**config.mk**
```make
export PLATFORM = asap7
export DESIGN_NAME = show_uart_tx
export DESIGN_NICKNAME = d
export VERILOG_FILES = /design/src/rtl/show_uart_tx.sv
export SDC_FILE = /design/constraint.sdc
export NUM_CORES = 1
export LEC_CHECK = 0
export BUFFER_PORTS_ARGS = -buffer_cell BUFx2_ASAP7_75t_R
export CORE_MARGIN = 1.5
export CORE_UTILIZATION = 55
export CORNER = BC
export CTS_CLUSTER_SIZE = 30
export DETAILED_ROUTE_END_ITERATION = 12
export PLACE_DENSITY = 0.84
export REMOVE_ABC_BUFFERS = 1
export SLEW_MARGIN = 5
export SYNTH_ARGS = -nofsm -noshare
export SYNTH_HDL_FRONTEND = slang
export SYNTH_SLANG_ARGS = --single-unit
```
**constraint.sdc**
```tcl
# times in ps, capacitances in fF
create_clock -name clk -period 616 [get_ports clk]
set_clock_uncertainty 15 [all_clocks]
set_input_delay 30.8 -clock clk [delete_from_list [all_inputs] [get_ports clk]]
set_output_delay 30.8 -clock clk [all_outputs]
set_load 5 [all_outputs]
```
**src/rtl/show_uart_tx.sv**
```systemverilog
// Purpose: serialises a latched debug "show" frame (up to 16 bytes) as 8N1 UART on tx.
// Latency: tx drops to the start bit on the cycle after the accepting edge; each byte takes 10*CLKS_PER_BIT cycles.
// Backpressure: none; send_req while busy is discarded and counted in the saturating drop_cnt.
//
// Ports:
//   clk       system clock
//   reset     synchronous, active-high reset
//   tx_show   frame; the low show_len bytes are valid, byte show_len-1 goes out first
//   show_len  byte count (0 = nothing, >16 clamps to 16)
//   send_req  single-cycle request to send the current tx_show/show_len
//   tx        UART line, idle high
//   busy      frame in progress
//   done      one-cycle pulse after the last stop bit of a frame
//   drop_cnt  saturating count of requests dropped while busy
module show_uart_tx #(
    parameter int CLKS_PER_BIT = 868,
    parameter int CNT_W        = 10
) (
    input  logic         clk,
    input  logic         reset,
    input  logic [127:0] tx_show,
    input  logic [4:0]   show_len,
    input  logic         send_req,
    output logic         tx,
    output logic         busy,
    output logic         done,
    output logic [7:0]   drop_cnt
);

    typedef enum logic [1:0] {
        IDLE  = 2'd0,
        START = 2'd1,
        DATA  = 2'd2,
        STOP  = 2'd3
    } state_t;

    localparam logic [CNT_W-1:0] BIT_LAST = CNT_W'(CLKS_PER_BIT - 1);

    state_t         state, state_n;
    logic [CNT_W-1:0] bit_cnt, bit_cnt_n;
    logic [2:0]     bit_idx, bit_idx_n;
    logic [4:0]     byte_cnt, byte_cnt_n;
    logic [127:0]   frame_q, frame_n;
    logic           tx_n, busy_n, done_n;

    logic [4:0]     eff_len;
    logic [3:0]     byte_sel;
    logic [7:0]     cur_byte;
    logic           bit_end;
    logic           accept;

    assign eff_len  = (show_len > 5'd16) ? 5'd16 : show_len;

    // The byte on the wire is the top remaining one: index byte_cnt-1.
    // Truncating to 4 bits keeps the part-select in range even when
    // byte_cnt is 0 in IDLE (the value is unused there).
    assign byte_sel = 4'(byte_cnt - 5'd1);
    assign cur_byte = frame_q[{byte_sel, 3'b000} +: 8];

    assign bit_end  = (bit_cnt == BIT_LAST);
    assign accept   = (state == IDLE) && send_req && (eff_len != 5'd0);

    always_comb begin
        state_n    = state;
        bit_cnt_n  = (state == IDLE || bit_end) ? '0 : bit_cnt + CNT_W'(1);
        bit_idx_n  = bit_idx;
        byte_cnt_n = byte_cnt;
        frame_n    = frame_q;
        tx_n       = tx;
        busy_n     = busy;
        done_n     = 1'b0;

        case (state)
            IDLE: begin
                tx_n = 1'b1;
                if (accept) begin
                    frame_n    = tx_show;
                    byte_cnt_n = eff_len;
                    bit_cnt_n  = '0;
                    tx_n       = 1'b0;
                    busy_n     = 1'b1;
                    state_n    = START;
                end
            end
            START: begin
                if (bit_end) begin
                    state_n   = DATA;
                    bit_idx_n = 3'd0;
                    tx_n      = cur_byte[0];
                end
            end
            DATA: begin
                if (bit_end) begin
                    if (bit_idx == 3'd7) begin
                        state_n = STOP;
                        tx_n    = 1'b1;
                    end else begin
                        bit_idx_n = bit_idx + 3'd1;
                        tx_n      = cur_byte[bit_idx + 3'd1];
                    end
                end
            end
            STOP: begin
                if (bit_end) begin
                    byte_cnt_n = byte_cnt - 5'd1;
                    if (byte_cnt == 5'd1) begin
                        state_n = IDLE;
                        busy_n  = 1'b0;
                        done_n  = 1'b1;
                        tx_n    = 1'b1;
                    end else begin
                        // Next start bit follows the stop bit with no gap.
                        state_n = START;
                        tx_n    = 1'b0;
                    end
                end
            end
            default: begin
                state_n = IDLE;
                tx_n    = 1'b1;
                busy_n  = 1'b0;
            end
        endcase
    end

    always_ff @(posedge clk) begin
        if (reset) begin
            state    <= IDLE;
            bit_cnt  <= '0;
            bit_idx  <= 3'd0;
            byte_cnt <= 5'd0;
            frame_q  <= '0;
            tx       <= 1'b1;
            busy     <= 1'b0;
            done     <= 1'b0;
        end else begin
            state    <= state_n;
            bit_cnt  <= bit_cnt_n;
            bit_idx  <= bit_idx_n;
            byte_cnt <= byte_cnt_n;
            frame_q  <= frame_n;
            tx       <= tx_n;
            busy     <= busy_n;
            done     <= done_n;
        end
    end

    // Requests arriving in the done cycle see busy=0 and are accepted, not dropped.
    always_ff @(posedge clk) begin
        if (reset) begin
            drop_cnt <= 8'd0;
        end else if (busy && send_req && (drop_cnt != 8'hFF)) begin
            drop_cnt <= drop_cnt + 8'd1;
        end
    end

endmodule
```
* After elaboration in Yosys (flattened, before gate mapping)
Index checks and enable logic that the tools add are counted.
Operators by class: add/sub/neg operators 4, magnitude comparators 2, eq/ne operators 14, shift operators 1, mux-type cells 31, bitwise gates (word level) 2, reductions and logical operators 16
Operators by type and width (count):
- $shiftx 128x8->8 | 1
- $mux 10 | 3
- $mux 5 | 3
- $ne 2x2->1 const B | 7
- $mux 1 | 11
- $add 10x1->10 const B | 1
- $eq 10x10->1 const B | 1
- $mux 2 | 5
- $pmux 5 s2 | 1
- $mux 3 | 3
- $add 8x1->8 const B | 1
- $ne 8x8->1 const B | 1
- $pmux 2 s4 | 1
- $reduce_and 4->1 | 2
- $pmux 3 s2 | 1
- $reduce_and 3->1 | 2
- $eq 5x1->1 const B | 1
- $gt 5x5->1 const B | 1
- $reduce_and 5->1 | 1
- $reduce_bool 5->1 | 1
- $sub 5x1->5 const B | 1
- $eq 2x2->1 const B | 2
- $logic_and 1x1->1 | 4
- $lt 3x4->1 const B | 1
- other kinds (12) | 14
Storage, ports and cells: register bits after elaboration 159, input port bits 136, output and inout bits 11, word-level logic and storage cells 79

* Longest topological paths before layout
Gate-level depths: netlist of the first run.
depth after elaboration 7, mapped depth 10, mapped depth without buffers 8

* Worst setup path after synthesis of the first run
Ideal clock, no wire load.
kind reg2reg, start register byte_cnt[1], end register tx, library setup time 6.9 ps, arrival 241.6 ps, required time 594.1 ps, path slack 352.5 ps, stages on the path, launching flop included 10, buffers on the path 2, period minus slack after synthesis 263.5 ps, cell sequence DFFHQNx1 BUFx6f BUFx4f OA211x2 OR3x1 AO33x2 OR3x1 OR4x1 OA211x2 OA21x2
On the way: cells in the longest elaborated chain, start to end 7, elaborated cells on any way between the ends 11, classes of those cells 1 x add/sub; 1 x eq/ne; 1 x shift; 8 x mux
RTL lines:
- from (decl) | RTL line 42 | logic [4:0] byte_cnt, byte_cnt_n;
- from (signal assigned) | RTL line 140 | byte_cnt <= byte_cnt_n;
- $sub 5x1->5
- $shiftx 128x8->8 | RTL line 58 | assign cur_byte = frame_q[{byte_sel, 3'b000} +: 8];
- $bmux 1 s3 | RTL line 99 | tx_n = cur_byte[bit_idx + 3'd1];
- $mux 1 (not written as such) | RTL line 99
- $mux 1 | RTL line 94 | if (bit_idx == 3'd7) begin
- $mux 1 | RTL line 93 | if (bit_end) begin
- $pmux 1 s4 (*) | RTL line 73 | case (state)
- to (signal assigned) | RTL line 142 | tx <= tx_n;
- to (decl) | RTL line 24 | output logic tx,
Mark *: on every way between the ends. The rest lies on a longest branch, timed or not. The select of a mux whose other input is x is not followed. A chain may end at the register's enable or synchronous reset.

* Worst setup path in the final report of the first run
start register byte_cnt[0], end register tx
Same word-level chain as after synthesis.

==> metrics.txt, run 1 <==
ranking of synthesized cells by area DFFHQNx1_ASAP7_75t_R (40%), OA211x2_ASAP7_75t_R (20%), NAND2x1_ASAP7_75t_R (11%); number of buffers on the longest clock path 2; via count of the first global-routing pass 9106; drc violations 0; overall routing resource usage 0.106; status completed; total die area 305 sq um; area fraction of the dominant cell type after synthesis 0.404; wire length of the first global-routing pass 4270 um; total number of nets in the final design 1528; delay-heaviest family, CP compound AO/OA/AOI/OAI gates; share of the clock period used by the worst path 0.635; Worst-path clk slew 13 ps; Port Buf Inserts 146; Final WS setup 225 ps; die width 17.5 um; utilization after layout 0.760; Antenna Diode Count 0; cell type with the highest aggregate area in the netlist DFFHQNx1_ASAP7_75t_R; share of synthesized area occupied by flip-flops and latches 0.404; startpoint type of the worst setup path flip-flop; register bit count reported by yosys 159; start point of the critical path byte_cnt[0]; Max-Slew Margin vs Limit 0.383; Resized Gates After CTS 0; type of destination of the critical path flip-flop; Max Transition Viols Final 0; Layout Cell Area excl Fill 157 sq um; placement-stage cell area 123 sq um; synth warn 1; final cell count without fillers 1511; Netlist Area Pre-Place 115 sq um; count of max-cap constraint violations 0; clock buffer count from CTS 17; Critical Path, Cell by Cell INVx3 -> OA211x2 -> OR3x1 -> AO33x2 -> OR3x1 -> OR4x1 -> OA211x2 -> OA21x2; clock root buffer BUFx4_ASAP7_75t_R; buffer and inverter count on the worst path 1; Power Dens Cells 7220 nW/um^2; standard cell core area 206 sq um; post-synthesis cell count 904; Hold Crit Class in2reg; starting utilization of the core area 0.557; H-Tree Level Count 4; total vias in the final route 10700; routability congestion estimate 0.541; Avg Synthesized Cell Area 0.127 sq um; WL per Instance 2.09 um; First DRT Iteration DRCs 325; delay of the slowest cell on the worst path 106 ps; Max FO, Critical Path 37; TritonCTS clock tree built; First-pass DRT Iterations 4; filler cell count in the final layout 851; share of cells above drive strength 1 0.589; start-to-end type of the worst setup path reg2reg; unique cell type count in the Yosys netlist 28; largest net degree at the start of global routing 88; cell type of the slowest stage on the worst timing path DFFHQNx1_ASAP7_75t_R; P_leak 98.2 nW; min-delay src show_len[4]; final wirelength 3150 um; launch point of the worst reg-to-reg path byte_cnt[0]; required time worst endpoint 661 ps; routed via count divided by cell count 7.07; actual transition at the worst max-transition pin 198 ps; total overflow reported by the global router 0; largest voltage drop on the vdd net 2.76 mV; Final Hold Vio Count 0; ANT nets after route 0; placed cell count 1083; arrival time of data at the critical path endpoint 437 ps; die height 17.5 um; Layout Area Growth over Synthesis 36.6%; Worst Setup Slack post-DPL 244 ps; post-layout power 1.13 mW; maximum clock frequency 2.56 GHz; worst slack on hold paths 2.70 ps; top-level I/O count 147; Tmin final 391 ps; clk sink count 159; Fin Setup TNS 0 ps; unrepaired setup endpoints after global routing no; later-pin clock latency in the skew report 67 ps; endpoints failing setup 0; number of placement rows 53; minimum setup slack among reg-to-reg paths 225 ps; Detail Placement HPWL 1580 um
## cells by family (layout without fill, tap and decap cells)
family / Yosys count / in the layout / synth area share
buf+inv: 171 / 672 / 0.0932
flops: 159 / 159 / 0.404
xor+xnor: 10 / 10 / 0.0142
compound gates: 299 / 299 / 0.283
simple gates: 265 / 265 / 0.206
## where the power goes
group / internal (mW) / switching [mW]
Sequential: 0.431 / 0.0261
Clock: 0.206 / 0.170
Combinational: 0.177 / 0.123
## flip-flops by register name, indices dropped and copies added (netlist names)
signal / count
bit_cnt: 10
bit_idx: 3
busy: 1
byte_cnt: 5
done: 1
drop_cnt: 8
frame_q: 128
state: 2
tx: 1
## cell type report
cell class	count	area (sq um)	share of cell area
tap	106	3.09	0.0197
timing repair buffer	550	40.3	0.257
inverter	90	3.98	0.0254
sequential	159	46.4	0.296
multi-input combinational	574	57.9	0.369
clock buffer	22	4.34	0.0277
clock inverter	10	0.904	0.00576
## worst min-delay path, cell delays in order
cell and delay [ps]:
BUFx2_ASAP7_75t_R 11, BUFx2_ASAP7_75t_R 16, NAND2x1_ASAP7_75t_R 10, AOI21x1_ASAP7_75t_R 7
OA21x2_ASAP7_75t_R 16
## worst paths after layout
check                                    to  depth (start not counted)
worst max-delay path                     tx                          8
worst min-delay path            byte_cnt[4]                          5
worst max register to register           tx                          8
worst min register to register   bit_cnt[8]                          2
## synthesized netlist by cell type, drive strengths merged
library cell / instances
AND4: 7
INV: 90
OR2: 6
AO21: 77
AND3: 34
OR5: 1
NOR2: 8
OAI21: 3
AND5: 3
XOR2: 2
DFFHQN: 159
AOI21: 4
BUF: 81
NAND2: 141
OA21: 15
AO33: 2
OR4: 10
OA211: 198
NOR3: 2
XNOR2: 8
AND2: 12
OR3: 41
## layout by cell type, fill, tap and decap left out, types with 4 or more instances in the layout
cell	instances
AND2x2_ASAP7_75t_R	12
AND3x1_ASAP7_75t_R	34
AND4x1_ASAP7_75t_R	7
AO21x1_ASAP7_75t_R	77
AOI21x1_ASAP7_75t_R	4
BUFx10_ASAP7_75t_R	16
BUFx2_ASAP7_75t_R	543
BUFx3_ASAP7_75t_R	6
DFFHQNx1_ASAP7_75t_R	158
INVx1_ASAP7_75t_R	88
INVx3_ASAP7_75t_R	5
INVx5_ASAP7_75t_R	6
NAND2x1_ASAP7_75t_R	140
NOR2x1_ASAP7_75t_R	8
OA211x2_ASAP7_75t_R	198
OA21x2_ASAP7_75t_R	15
OR2x2_ASAP7_75t_R	6
OR3x1_ASAP7_75t_R	41
OR4x1_ASAP7_75t_R	10
XNOR2x2_ASAP7_75t_R	6
## per-layer routing
layer  track usage  wire length (um)  part of all wire  up-vias
M7               0                 0                 0        -
M3           0.214              1660              0.53      764
M5          0.0355               136             0.043        0
M6               0                 0                 0        0
M4          0.0358               314              0.10      117
M2           0.229              1040              0.33     5651
M1               -                 -                 -     4151
## what timing repair did
action / 4_1_cts / 5_1_grt
setup buffers: 0 / 0
hold buffers: 226 / 170
setup endpoints to repair: 0 / 0
endpoints found under the hold margin: 136 / 58
Power figures use the tool's default switching activity.
==> run 2, diff against run 1 <==
--- a/config.mk
+++ b/config.mk
@@ -5,6 +5,7 @@
 export SDC_FILE = /design/constraint.sdc
 export NUM_CORES = 1
 export LEC_CHECK = 0
+export ABC_AREA = 1
 export BUFFER_PORTS_ARGS = -buffer_cell BUFx2_ASAP7_75t_R
 export CORE_MARGIN = 1.5
 export CORE_UTILIZATION = 55
==> constraint.sdc (replaced) <==
# times in ps, capacitances in fF
create_clock -name clk -period 385 [get_ports clk]
set_clock_uncertainty 15 [all_clocks]
set_input_delay 19.25 -clock clk [delete_from_list [all_inputs] [get_ports clk]]
set_output_delay 19.25 -clock clk [all_outputs]
set_load 5 [all_outputs]
==> metrics.txt, run 2 <==
status completed; P_leak 102 nW (+3.5%); First-pass DRT Iterations 4 (unchanged); standard cell core area 208 sq um (+0.75%); post-layout power 2.06 mW (+82%); Avg Synthesized Cell Area 0.126 sq um (-0.58%); total vias in the final route 11000 (+2.6%); top-level I/O count 147 (unchanged); cell type with the highest aggregate area in the netlist DFFHQNx1_ASAP7_75t_R; ANT nets after route 0 (unchanged); die width 17.6 um (+0.76%); Detail Placement HPWL 1820 um (+15%); starting utilization of the core area 0.563 (+0.00603); H-Tree Level Count 4 (unchanged); utilization after layout 0.796 (+0.0353); type of destination of the critical path flip-flop; clk sink count 159 (unchanged); placed cell count 1135 (+4.8%); leading cell types in the layout, fill and taps excluded BUFx2_ASAP7_75t_R (579), OA21x2_ASAP7_75t_R (211), DFFHQNx1_ASAP7_75t_R (159), INVx1_ASAP7_75t_R (133), NAND2x1_ASAP7_75t_R (108); total overflow reported by the global router 0 (unchanged); sw power 0.622 mW (+95%); share of the clock period used by the worst path 0.849 (+0.214); Top Layer Used M5; required time worst endpoint 425 ps (-236 ps); register bit count reported by yosys 159 (unchanged); DRT M2 WL 1100 um (+5.2%); final cell count without fillers 1599 (+5.8%); clock buffer count from CTS 17 (unchanged); count of max-cap constraint violations 0 (unchanged); startpoint type of the worst setup path flip-flop; Fin Setup TNS 0 ps (unchanged); share of synthesized area occupied by flip-flops and latches 0.396 (-0.00730); share of cells above drive strength 1 0.603 (+0.0142); TritonCTS clock tree built; leading register cell type out of synthesis DFFHQNx1_ASAP7_75t_R; Worst Setup Slack post-DPL 79.2 ps (-165 ps); total die area 309 sq um (+1.5%); switching share of power 0.302 (+0.0202); final wirelength 3390 um (+7.6%); clock power share 0.331 (about the same); routed via count divided by cell count 6.86 (-3.0%); Hold Crit Class in2reg; Seq pwr share 0.369 (-0.035); routability congestion estimate 0.613 (+13%); WL per Instance 2.12 um (+1.7%); wire length of the first global-routing pass 4520 um (+5.8%); M3 routed wirelength 1790 um (+7.8%); cell type of the slowest stage on the worst timing path DFFHQNx1_ASAP7_75t_R; drc violations 0 (unchanged); most used standard cell by instance count after synthesis OA21x2_ASAP7_75t_R; start point of the critical path state[1]; power share of the combinational group 0.300 (+0.035); clock root buffer BUFx4_ASAP7_75t_R; maximum clock frequency 3.06 GHz (+20%); Regs by FF count frame_q: 128 flops, bit_cnt: 10 flops, drop_cnt: 8 flops; unrepaired setup endpoints after global routing no; internal power 1.44 mW (+77%); endpoints failing setup 0 (unchanged); Critical Path, Cell by Cell AND2x2 -> NAND3x2 -> BUFx6f -> OA21x2 -> BUFx2 -> OA21x2 -> BUFx2; commonest non-fill, non-tap cell in the layout BUFx2_ASAP7_75t_R; worst slack on hold paths 1.95 ps (-0.751 ps); number of buffers on the longest clock path 2 (unchanged); largest voltage drop on the vdd net 4.86 mV (+76%); fraction of registers with async set or reset after synthesis 0 (unchanged); area fraction of the dominant cell type after synthesis 0.396 (-0.00730); synth warn 1 (unchanged); post-synthesis cell count 926 (+2.4%); total number of nets in the final design 1616 (+5.8%); largest net degree at the start of global routing 111 (+26%); Final WS setup 58.2 ps (-167 ps); First DRT Iteration DRCs 284 (-13%); launch point of the worst reg-to-reg path state[1]; Max Transition Viols Final 0 (unchanged); actual transition at the worst max-transition pin 309 ps (+111 ps); die height 17.6 um (+0.76%); overall routing resource usage 0.113 (+0.00780); Worst-path clk slew 12 ps (about the same); Power Dens Cells 12500 nW/um^2 (+73%); via count of the first global-routing pass 9321 (+2.4%); arrival time of data at the critical path endpoint 367 ps (-70 ps); Netlist Area Pre-Place 117 sq um (+1.8%); Layout Area Growth over Synthesis 41.4%; Synth top cells by count OA21x2_ASAP7_75t_R (211), DFFHQNx1_ASAP7_75t_R (159), INVx1_ASAP7_75t_R (135); Port Buf Inserts 146 (unchanged); Layout Cell Area excl Fill 165 sq um (+5.4%); ranking of synthesized cells by area DFFHQNx1_ASAP7_75t_R (40%), OA21x2_ASAP7_75t_R (18%), NAND2x1_ASAP7_75t_R (8.1%); placement-stage cell area 128 sq um (+4.0%); Antenna Diode Count 0 (unchanged); Max FO, Critical Path 110 (+200%); later-pin clock latency in the skew report 62 ps (-4 ps); register containing the most flip-flops in the final layout frame_q; wire length on M4 345 um (+9.9%); Tmin final 327 ps (-64.4 ps); unique cell type count in the Yosys netlist 30 (+7.1%); Max-Slew Margin vs Limit 0.0350 (-0.348); start-to-end type of the worst setup path reg2reg; max FFs per register 128 (unchanged); min-delay src show_len[4]; delay of the slowest cell on the worst path 50 ps (-56 ps); number of placement rows 53 (unchanged); Final Hold Vio Count 0 (unchanged)
==> run 2: worst max-delay path: cells and delay by family, from the launching register on <==
family | cells | cell delay, ps
compound gates | 2 | 59
buf+inv | 3 | 52
flops | 1 | 50
simple gates | 2 | 47
==> run 2: worst paths after layout <==
check	endpoint	slack, ps	cells after the start
max	frame_q[22]	58	7
min	byte_cnt[4]	2	6
max reg2reg	frame_q[22]	58	7
min reg2reg	drop_cnt[6]	32	1
==> run 2: power groups by stage <==
stage | registers (mW) | logic (mW) | clock network, mW
floorplan | 0.775 | 0.443 | 0
global placement | 0.776 | 0.474 | 0
global route | 0.763 | 0.636 | 0.697
detailed placement | 0.777 | 0.476 | 0
finish | 0.760 | 0.619 | 0.683
CTS | 0.759 | 0.545 | 0.679
==> run 2: cells by family after synthesis <==
group,share of synthesized area
flops,0.396
buf+inv,0.0934
xor+xnor,0.00823
simple gates,0.146
compound gates,0.356
==> run 2: repair_timing <==
item / CTS / global route
gates resized for setup: 0 / 0
endpoints found under the setup margin: 0 / 0
hold buffers: 236 / 196
setup buffers: 0 / 0
endpoints found under the hold margin: 139 / 87
==> run 2: area by class of cell <==
cell class	count	area [sq um]
Multi-Input combinational cell	569	59.8
Sequential cell	159	46.4
Timing Repair Buffer	594	43.7
Fill cell	801	42.5
Inverter	139	6.23
Clock buffer	26	5.57
Tap cell	106	3.09
Clock inverter	6	0.627
==> run 2: routing by layer <==
| metal | vias to the layer above | global-route usage |
|---|---|---|
| M7 | - | 0 |
| M6 | 0 | 0 |
| M5 | 0 | 0.0340 |
| M4 | 134 | 0.0334 |
| M3 | 811 | 0.236 |
| M2 | 5822 | 0.247 |
| M1 | 4195 | - |
==> run 3, diff against run 2 <==
==> constraint.sdc (replaced) <==
# times in ps, capacitances in fF
create_clock -name clk -period 320 [get_ports clk]
set_clock_uncertainty 15 [all_clocks]
set_input_delay 16 -clock clk [delete_from_list [all_inputs] [get_ports clk]]
set_output_delay 16 -clock clk [all_outputs]
set_load 5 [all_outputs]
==> metrics.txt, run 3 (synthesis results as in run 2) <==
unrepaired setup endpoints after global routing no; share of cells above drive strength 1 0.626 (+0.0235); count of max-cap constraint violations 0 (unchanged); Seq pwr share 0.349 (-0.020); cell depth of the worst flop-to-flop path 14 (+7); final cell count without fillers 1693 (+5.9%); Power Dens Cells 15200 nW/um^2 (+22%); clk sink count 159 (unchanged); Fin Setup TNS 0 ps (unchanged); P_leak 107 nW (+5.7%); actual transition at the worst max-transition pin 128 ps (-180 ps); Hold Crit Class in2reg; setup fix buffers added after clock tree synthesis 0 (unchanged); via count of the first global-routing pass 9212 (-1.2%); capturing element of the worst setup path tx; Regs by FF count frame_q: 128 flops, bit_cnt: 10 flops, drop_cnt: 8 flops; total vias in the final route 11600 (+5.4%); starting utilization of the core area 0.563 (unchanged); Max Transition Viols Final 0 (unchanged); WL per Instance 2.15 um (+1.4%); post-layout power 2.63 mW (+27%); placement-stage cell area 128 sq um (+0.50%); Layout Cell Area excl Fill 173 sq um (+4.7%); type of destination of the critical path flip-flop; leading cell types in the layout, fill and taps excluded BUFx2_ASAP7_75t_R (669), OA21x2_ASAP7_75t_R (211), DFFHQNx1_ASAP7_75t_R (159), INVx1_ASAP7_75t_R (133), NAND2x1_ASAP7_75t_R (108); Layout Area Growth over Synthesis 48.0%; ANT nets after route 0 (unchanged); later-pin clock latency in the skew report 64 ps (about the same); start point of the critical path byte_cnt[0]; Detail Placement HPWL 1830 um (+0.58%); violated checks negative hold slack; internal power 1.86 mW (+29%); minimum setup slack among reg-to-reg paths 30 ps (-28 ps); register containing the most flip-flops in the final layout frame_q; largest voltage drop on the vdd net 6.40 mV (+32%); wire length of the first global-routing pass 4540 um (+0.55%); startpoint type of the worst setup path flip-flop; arrival time of data at the critical path endpoint 332 ps (-34 ps); clock power share 0.343 (+0.012); launch point of the worst reg-to-reg path byte_cnt[0]; required time worst endpoint 363 ps (-63 ps); max FFs per register 128 (unchanged); Worst-path clk slew 15 ps (+2 ps); H-Tree Level Count 4 (unchanged); register cell area after layout 46.4 sq um (unchanged); top-level I/O count 147 (unchanged); capture point of the worst reg-to-reg path tx; overall routing resource usage 0.114 (+0.000703); maximum clock frequency 3.45 GHz (+13%); power share of the combinational group 0.308 (+0.008); final wirelength 3640 um (+7.3%); die height 17.6 um (unchanged); First DRT Iteration DRCs 201 (-29%); status finished, violations left; clock buffer count from CTS 17 (unchanged); Max FO, Critical Path 19 (-83%); die width 17.6 um (unchanged); Max-Slew Margin vs Limit 0.599 (+0.564); Resized Gates After CTS 0 (unchanged); TritonCTS clock tree built; Port Buf Inserts 146 (unchanged); share of the clock period used by the worst path 0.906 (+0.0573); switching share of power 0.290 (-0.0112); endpoints failing setup 0 (unchanged); First-pass DRT Iterations 4 (unchanged); total overflow reported by the global router 0 (unchanged); area of the multi-input gates 59.8 sq um (unchanged); routability congestion estimate 0.580 (-5.4%); standard cell core area 208 sq um (unchanged); total die area 309 sq um (unchanged); drc violations 0 (unchanged); routed via count divided by cell count 6.83 (-0.44%); total number of nets in the final design 1710 (+5.8%); number of buffers on the longest clock path 2 (unchanged); Antenna Diode Count 0 (unchanged); filler cell count in the final layout 716 (-11%); clock root buffer BUFx4_ASAP7_75t_R; Final Hold Vio Count 7 (+7); start-to-end type of the worst setup path reg2reg; Tmin final 290 ps (-36.8 ps); largest net degree at the start of global routing 56 (-50%); commonest non-fill, non-tap cell in the layout BUFx2_ASAP7_75t_R; worst slack on hold paths -5.66 ps (-7.61 ps); sw power 0.763 mW (+23%); Hold Path Stages 5 (-1); number of placement rows 53 (unchanged); placed cell count 1141 (+0.53%)
==> run 3: routing by layer <==
| layer | GRT usage | vias to the layer above | routed length, um |
|---|---|---|---|
| M1 | - | 4383 | - |
| M2 | 0.249 | 6141 | 1160 |
| M3 | 0.239 | 897 | 1970 |
| M4 | 0.0352 | 134 | 353 |
| M5 | 0.0311 | 0 | 164 |
| M6 | 0 | 0 | 0 |
| M7 | 0 | - | 0 |
==> run 3: worst min-delay path by stage <==
stage	startpoint	endpoint	slack, ps
2_1_floorplan	reset	done	-3
3_3_place_gp	reset	done	21
3_5_place_dp	reset	done	21
4_1_cts	tx_show[21]	frame_q[21]	-37
5_1_grt	tx_show[93]	frame_q[93]	-7
6_report	tx_show[93]	frame_q[93]	-6
==> run 3: final cells by class <==
class / count / area share
Timing Repair Buffer: 688 / 0.293
Sequential cell: 159 / 0.268
Clock inverter: 2 / 0.000842
Inverter: 139 / 0.0360
Clock buffer: 30 / 0.0387
Tap cell: 106 / 0.0179
Multi-Input combinational cell: 569 / 0.346
==> run 3: power by group through the flow <==
stage,Sequential [mW],Combinational (mW),Clock (mW)
final,0.916,0.809,0.901
after floorplan,0.932,0.533,0
after global placement,0.933,0.577,0
after CTS,0.913,0.671,0.892
after detailed placement,0.934,0.580,0
after global routing,0.919,0.831,0.922
==> run 3: worst max-delay path, cell delays in order (launching register included) <==
cell and delay (ps):
DFFHQNx1_ASAP7_75t_R 57, BUFx3_ASAP7_75t_R 30, NOR2x1_ASAP7_75t_R 15, BUFx3_ASAP7_75t_R 34, NAND2x1_ASAP7_75t_R 21, OAI21x1_ASAP7_75t_R 12, OAI21x1_ASAP7_75t_R 13, NAND2x1_ASAP7_75t_R 8
OAI21x1_ASAP7_75t_R 10, OAI21x1_ASAP7_75t_R 10, NOR2x1_ASAP7_75t_R 10, AOI21x1_ASAP7_75t_R 9, OAI21x1_ASAP7_75t_R 15, NAND2x2_ASAP7_75t_R 7, BUFx2_ASAP7_75t_R 15
==> run 3: timing repair <==
action	CTS	global route
endpoints found under the hold margin	144	99
setup endpoints to repair	0	0
hold buffers	237	283
==> run 3: per-stage QoR <==
stage / setup WS, ps / utilization / hold WS [ps]
finish: 30.1 / 0.833 / -5.66
global route: 22.1 / 0.833 / -6.92
CTS: 38.0 / 0.734 / -37.5
detailed placement: 49.7 / 0.618 / 20.9
global placement: 51.8 / 0.618 / 20.6
floorplan: -573 / - / -2.65
